**config.mk**
```make
export PLATFORM = asap7
export DESIGN_NAME = fft_stage_sequencer
export DESIGN_NICKNAME = d
export VERILOG_FILES = /design/src/rtl/fft_stage_sequencer.sv
export SDC_FILE = /design/constraint.sdc
export NUM_CORES = 1
export LEC_CHECK = 0
export ABC_AREA = 1
export BUFFER_PORTS_ARGS = -buffer_cell BUFx2_ASAP7_75t_R
export CAP_MARGIN = 30
export CORE_MARGIN = 2.5
export CORE_UTILIZATION = 53
export CORNER = BC
export DETAILED_ROUTE_END_ITERATION = 8
export GPL_ROUTABILITY_DRIVEN = 1
export PLACE_DENSITY = 0.76
export SLEW_MARGIN = 15
export SYNTH_ARGS = -nofsm -noshare
export SYNTH_HDL_FRONTEND = slang
export SYNTH_SLANG_ARGS = --single-unit
```
**constraint.sdc**
```tcl
# times in ps, capacitances in fF
create_clock -name i_clk -period 180 [get_ports i_clk]
set_clock_uncertainty 5 [all_clocks]
set_input_delay 18 -clock i_clk [delete_from_list [all_inputs] [get_ports i_clk]]
set_output_delay 18 -clock i_clk [all_outputs]
set_load 0.5 [all_outputs]
```
**src/rtl/fft_stage_sequencer.sv**
```systemverilog
// Control sequencer for an in-place radix-2 DIT FFT: walks every stage and butterfly pair,
// issues sample RAM reads with twiddle indices, and replays them one cycle later as writes.
module fft_stage_sequencer #(
    parameter int LOG2N = 3,
    localparam int STAGE_W = ($clog2(LOG2N) > 1) ? $clog2(LOG2N) : 1,
    localparam int TW_W = LOG2N - 1
) (
    input  logic               i_clk,
    input  logic               i_rst_n,
    input  logic               i_start,
    output logic               o_busy,
    output logic               o_done,
    output logic               o_rd_en,
    output logic [LOG2N-1:0]   o_rd_addr_a,
    output logic [LOG2N-1:0]   o_rd_addr_b,
    output logic [TW_W-1:0]    o_tw_addr,
    output logic               o_wr_en,
    output logic [LOG2N-1:0]   o_wr_addr_a,
    output logic [LOG2N-1:0]   o_wr_addr_b,
    output logic [STAGE_W-1:0] o_stage
);

    typedef enum logic [1:0] {IDLE, READ, DRAIN, DONE} state_t;

    localparam logic [TW_W-1:0]    J_LAST     = '1;
    localparam logic [STAGE_W-1:0] STAGE_LAST = STAGE_W'(LOG2N - 1);

    state_t             state;
    logic [TW_W-1:0]    j;
    logic [STAGE_W-1:0] stage;
    logic               rd_en_p0;
    logic               busy;
    logic               done;

    logic [LOG2N-1:0]   j_ext;
    logic [LOG2N-1:0]   span;
    logic [LOG2N-1:0]   pos;
    logic [LOG2N-1:0]   grp;
    logic [LOG2N-1:0]   addr_a_p0;
    logic [LOG2N-1:0]   addr_b_p0;
    logic [TW_W-1:0]    tw_p0;

    logic               wr_en_p1;
    logic [LOG2N-1:0]   wr_addr_a_p1;
    logic [LOG2N-1:0]   wr_addr_b_p1;

    // Stage p0: butterfly pair addresses derived from the (stage, j) counters
    always_comb begin
        j_ext     = {1'b0, j};
        span      = LOG2N'(1) << stage;
        pos       = j_ext & (span - LOG2N'(1));
        grp       = j_ext >> stage;
        addr_a_p0 = ((grp << stage) << 1) | pos;
        addr_b_p0 = addr_a_p0 + span;
        tw_p0     = TW_W'(pos << (STAGE_LAST - stage));
    end

    // Addresses are forced to zero whenever no read is issued, so idle/drain/reset show all zeros
    assign o_rd_en     = rd_en_p0;
    assign o_rd_addr_a = rd_en_p0 ? addr_a_p0 : '0;
    assign o_rd_addr_b = rd_en_p0 ? addr_b_p0 : '0;
    assign o_tw_addr   = rd_en_p0 ? tw_p0 : '0;
    assign o_busy      = busy;
    assign o_done      = done;
    assign o_stage     = stage;

    always_ff @(posedge i_clk or negedge i_rst_n) begin
        if (!i_rst_n) begin
            state    <= IDLE;
            j        <= '0;
            stage    <= '0;
            rd_en_p0 <= 1'b0;
            busy     <= 1'b0;
            done     <= 1'b0;
        end else begin
            case (state)
                IDLE: begin
                    if (i_start) begin
                        state    <= READ;
                        j        <= '0;
                        stage    <= '0;
                        rd_en_p0 <= 1'b1;
                        busy     <= 1'b1;
                    end
                end
                READ: begin
                    if (j == J_LAST) begin
                        state    <= DRAIN;
                        rd_en_p0 <= 1'b0;
                    end else begin
                        j <= j + 1'b1;
                    end
                end
                // One idle read slot lets the last write of a stage land before the next stage reads
                DRAIN: begin
                    if (stage == STAGE_LAST) begin
                        state <= DONE;
                        done  <= 1'b1;
                    end else begin
                        state    <= READ;
                        stage    <= stage + 1'b1;
                        j        <= '0;
                        rd_en_p0 <= 1'b1;
                    end
                end
                DONE: begin
                    state <= IDLE;
                    done  <= 1'b0;
                    busy  <= 1'b0;
                    stage <= '0;
                    j     <= '0;
                end
                default: state <= IDLE;
            endcase
        end
    end

    // Stage p1: write strobe and addresses trail the read by the RAM read latency
    always_ff @(posedge i_clk or negedge i_rst_n) begin
        if (!i_rst_n) begin
            wr_en_p1     <= 1'b0;
            wr_addr_a_p1 <= '0;
            wr_addr_b_p1 <= '0;
        end else begin
            wr_en_p1     <= rd_en_p0;
            wr_addr_a_p1 <= o_rd_addr_a;
            wr_addr_b_p1 <= o_rd_addr_b;
        end
    end

    assign o_wr_en     = wr_en_p1;
    assign o_wr_addr_a = wr_addr_a_p1;
    assign o_wr_addr_b = wr_addr_b_p1;

endmodule

```
Word level (Yosys, flattened, before mapping)
Cells that the tools add are included.
- register bits: 16
- latch bits: 0
- memory bits (writable): 0
- ROM bits: 0
- input port bits: 3
- output and inout port bits: 20
- memories: 0
- add/sub/neg operators: 5
- multiply operators: 0
- div/mod/pow operators: 0
- magnitude comparators: 0
- eq/ne operators: 10
- shifts and indexed selects: 4
- muxes and demuxes: 20
- bitwise operators: 2
- reduce and logical (&&, ||, !) cells: 11
- operator list (kind ; count):
    2-bit 2-to-1 mux ; 8
    2-bit case mux with 4 select lines ; 2
    2-bit != test, second input constant ; 5
    2-bit == test, second input constant ; 4
    3-bit 2-to-1 mux ; 2
    2-bit case mux with 3 select lines ; 1
    2-bit AND reduction ; 3
    3-bit AND reduction ; 2
    3-bit nonzero test ; 2
    3-bit by 2-bit << shifter with 2-bit output ; 2
    2-bit by 1-bit adder with 2-bit output, second input constant ; 2
    1-bit 2-to-1 mux ; 4
    1-bit case mux with 2 select lines ; 2
    4-bit AND reduction ; 1
    2-bit nonzero test ; 2
    3-bit adder ; 1
    2-bit by 3-bit bitwise AND with 3-bit output ; 1
    3-bit OR ; 1
    1-bit case mux with 3 select lines ; 1
    1-bit by 2-bit << shifter with 3-bit output, first input constant ; 1
    2-bit by 2-bit right shift with 3-bit output ; 1
    3-bit by 1-bit subtractor with 3-bit output, second input constant ; 1
    2-bit by 1-bit == test with 1-bit output, second input constant ; 1
    2-bit zero test ; 1
    2-bit subtractor, first input constant ; 1

Depth between registers and ports, before layout
- depth in word-level cells: 6
- depth in mapped cells: 7
- gate-level depth less buffers: 6

Worst setup path after synthesis
OpenSTA, ideal clock, no wires.
- path kind: reg-to-reg
- start: reg state[0]
- end: reg rd_en_p0, in the netlist o_rd_en
- library setup time: 15.0 ps
- data arrival time: 135.2 ps
- data required time: 160.0 ps
- slack: 24.9 ps
- cell stages (with the launch flop): 7
- path buffers: 0
- period minus slack after synthesis: 155.1 ps
- cell sequence: DFFASRHQNx1 > INVx6 > NOR2x2 > NAND2x2 > NAND2x1 > OAI21x1 > NAND2x2
- word-level cells in the longest chain between the ends: 3
- elaborated cells between the ends (all ways): 9
- those cells by class: eq/ne: 5; mux: 1; reduce/logical: 3
- RTL lines (item ; line ; RTL):
    from (decl) ; 28 ; state_t state;
    from (signal assigned) ; 69 ; state <= IDLE;
    from (signal assigned) ; 79 ; state <= READ;
    from (signal assigned) ; 88 ; state <= DRAIN;
    2-bit == test (tied with other cells) ; 76 ; case (state)
    2-bit != test (no line) / 3-bit nonzero test (equally long branches) ; -- ;
    4-bit AND reduction (no line) ; -- ;
    to (signal assigned) ; 72 ; rd_en_p0 <= 1'b0;
    to (signal assigned) ; 82 ; rd_en_p0 <= 1'b1;
    to (signal assigned) ; 89 ; rd_en_p0 <= 1'b0;
    to (decl) ; 31 ; logic rd_en_p0;
Parallel ways exist; a longest one is shown, timed or not.
A chain may end at the register's enable or synchronous reset.

Worst setup path after layout
- start: reg stage[1], in the netlist o_stage[1]
- end: out o_rd_addr_b[2]
- word-level cells in the longest chain between the ends: 6
- elaborated cells between the ends (all ways): 8
- those cells by class: add/sub: 2; shift: 3; mux: 1; bitwise: 2
- RTL lines (item ; line ; RTL):
    from (decl) ; 30 ; logic [STAGE_W-1:0] stage;
    from (signal assigned) ; 101 ; stage <= stage + 1'b1;
    1-bit by 2-bit << shifter with 3-bit output ; 50 ; span = LOG2N'(1) << stage;
    3-bit by 1-bit subtractor with 3-bit output ; 51 ; pos = j_ext & (span - LOG2N'(1));
    2-bit by 3-bit bitwise AND with 3-bit output ; 51 ;
    3-bit OR ; 53 ; addr_a_p0 = ((grp << stage) << 1) | pos;
    3-bit adder (*) ; 54 ; addr_b_p0 = addr_a_p0 + span;
    3-bit 2-to-1 mux (*) ; 61 ; assign o_rd_addr_b = rd_en_p0 ? addr_b_p0 : '0;
    to (decl) ; 15 ; output logic [LOG2N-1:0] o_rd_addr_b,
Every way passes the cells marked *; elsewhere a longest branch is shown, timed or not.

==> impl_metrics.json <==
{
  "cts_htree_levels": 1,
  "r2r-start": "o_stage[1]",
  "drtIter0Drc": 9,
  "drc": 0,
  "routed_wl_um": 264,
  "cp_max_fo": 4,
  "synthToLayoutAreaGrowth_pct": 37.92,
  "track_usage": 0.03328,
  "dp.cells": 156,
  "place_area_um2": 15.86,
  "synth_largest_area_cell": "DFFASRHQNx1",
  "power_density_nw_per_um2": 46890,
  "hpwl_um": 210.7,
  "diodes": 0,
  "grt.overflow.total": 0,
  "clkLatencyLatePin_ps": 32,
  "drv_cap": 0,
  "outcome": "finished with violations",
  "cts_root_buf": "BUFx2",
  "firstDrtPassIters": 2,
  "grt_pass1_vias": 830,
  "min_from": "i_start",
  "layout.cells.non_filler": 173,
  "ys_top_cells_by_area": "DFFASRHQNx1, OAI21x1, NAND2x2, NOR2x2, NAND2x1",
  "switchingPower_uw": 351.1,
  "wl_per_cell_um": 1.526,
  "final_area_um2": 17.55,
  "post-route-period-util": 1.033,
  "finalCriticalPeriod_ps": 186.0,
  "hp-class": "in -> reg",
  "m4_usage": 0.01553,
  "synth_area_um2": 12.73,
  "die_w_um": 9.900,
  "crit_required_ps": 157,
  "drive_gt1_frac": 0.4604,
  "clk_pin_slew_worst_paths_ps": 21,
  "vias_per_cell": 4.913,
  "num_rows": 17,
  "rsz0062_at_grt": "true",
  "io_buffers": 22,
  "yosysWarnings": 1,
  "regToRegSetupSlack_ps": 3,
  "r2r_end": "j[0]",
  "syn_avg_cell_area_um2": 0.1497,
  "finalWeightedCongestion": 0.4708,
  "hold_path_depth": 3,
  "nFillCells": 113,
  "place_ws_ps": 21.25,
  "total_power_uw": 823.2,
  "ios": 23,
  "use_m3": 0.07136,
  "start_kind": "flop",
  "busiest_layer": "M3",
  "worst_slew_pin_slew_ps": 57.84,
  "setup.worst_path.class": "reg -> out",
  "ff2ff_path_depth": 8,
  "yosysTopAreaCellShare": 0.4765,
  "violations": "setup timing",
  "m2_usage": 0.06303,
  "setup_violations": 4,
  "yosysSeqAreaShare": 0.4765,
  "hold_slack_ps": 4.099,
  "switching_share": 0.4266,
  "cts_buffers": 3,
  "die_area_um2": 98.01,
  "irDropWorstVdd_v": 0.01679,
  "synth.distinct_cells": 23,
  "antenna_left": 0,
  "synthesis.instances": 85,
  "power.leakage_uw": 0.009318,
  "max_freq_mhz": 5377,
  "cts_buffer_depth": 2,
  "setup_slack_ps": -5.989,
  "finalMaxSlewViolations": 0,
  "p_comb_frac": 0.580,
  "fp.dieH_um": 9.900,
  "slew_headroom": 0.8193,
  "min_to": "o_busy",
  "via_count": 850,
  "endpoint_kind": "output port",
  "tritoncts": "built",
  "p_int_uw": 472.0,
  "core_area_um2": 22.31,
  "hold_violations": 0,
  "grt_pass1_wl_um": 414,
  "cp.arrival_ps": 163,
  "start_util": 0.5706,
  "clockPowerShare": 0.110,
  "grt_max_degree": 17,
  "fin_nets": 143,
  "clock-sinks": 16,
  "pwr-share-seq": 0.310,
  "synth-seq-cells": 16
}
## worst max path at each step
stage / startpoint / endpoint / depth (start not counted)
2_1_floorplan: state[0] / o_rd_en / 6
3_3_place_gp: o_stage[1] / o_tw_addr[1] / 4
3_5_place_dp: o_stage[1] / o_tw_addr[1] / 4
4_1_cts: o_stage[1] / o_rd_addr_b[2] / 4
5_1_grt: o_stage[1] / o_rd_addr_b[2] / 4
6_report: o_stage[1] / o_rd_addr_b[2] / 4
## worst max-delay path, cell delays in order, from the launching register on
cell,delay [ps]
DFFASRHQNx1,60
BUFx3,24
AND2x4,15
AO21x1,17
BUFx3,13
## cell usage in the layout, fill, tap and decap left out
master / instances
BUFx2: 22
BUFx3: 17
DFFASRHQNx1: 16
TIEHIx1: 16
INVx1: 12
OAI21x1: 8
NAND2x1: 7
NOR2x2: 5
NAND2x2: 5
NOR2x1: 4
INVx2: 3
INVx4: 3
AO21x1: 3
AND2x2: 2
AND3x1: 2
NAND3x1: 2
AOI21x1: 2
INVx5: 1
OA21x2: 1
AOI22x1: 1
AND2x4: 1
AO32x1: 1
INVx6: 1
INVx3: 1
OR4x1: 1
BUFx8: 1
BUFx6f: 1
## sequential cells by signal (all words and copies together), names as in the netlist
signal and flops:
o_rd_en 1, j 2, o_busy 1, state 2, o_wr_addr_b 3, o_done 1, o_wr_en 1, o_wr_addr_a 3
o_stage 2
## cells in the mapped netlist, drive strengths merged
master and instances:
OR4 1, OA21 1, INV 21, AND3 2, AOI21 2, OAI21 8, AO32 1, AND2 3
AOI22 1, NAND3 2, DFFASRHQN 16, BUF 2, NAND2 12, NOR2 9, TIEHI 1, AO21 3
## repair_timing
action                                  4_1_cts  5_1_grt
gates resized for setup                       2        6
pin swaps                                     1        3
hold buffers                                  2        0
endpoints found under the hold margin        16        0
setup buffers                                 9        2
cloned                                        0        0
endpoints found under the setup margin        6        6
## kinds of logic (layout without fill, tap and decap cells)
logic type             count (synthesis)  count (layout)  share of synthesized area
AOI/OAI and AO/OA                     16              16                     0.1409
buffers and inverters                 23              62                     0.1214
DFF                                   16              16                     0.4765
other                                  1              16                   0.003436
and+or+nand+nor                       29              29                     0.2577
## power groups by stage
stage	combinational [uW]	sequential (uW)	clock, uW
2_1_floorplan	318	254	0
6_report	477	256	90.2
5_1_grt	500	258	95.5
3_5_place_dp	407	273	0
3_3_place_gp	402	272	0
4_1_cts	467	255	90.8
## through the flow
stage / TNS (ps) / util
finish: -13.25 / 0.7869
global route: -37.83 / 0.7869
CTS: -3.840 / 0.7739
detailed placement: 0 / 0.7111
global placement: 0 / 0.7111
floorplan: 0 / -
## routing by layer
layer	vias up	routed length, um
M1	347	-
M2	451	92
M3	36	140
M4	16	18
M5	0	12
M6	0	0
M7	-	0
## final cells by class
class / count / area, um^2 / area share
Inverter: 21 / 1.254 / 0.07143
Clock buffer: 4 / 0.3937 / 0.02243
Tap cell: 34 / 0.9914 / 0.05648
Multi-Input combinational cell: 45 / 5.132 / 0.2924
Timing Repair Buffer: 37 / 3.018 / 0.1719
Tie cell: 16 / 0.6998 / 0.03987
Sequential cell: 16 / 6.065 / 0.3455
Power figures use the tool's default switching activity.
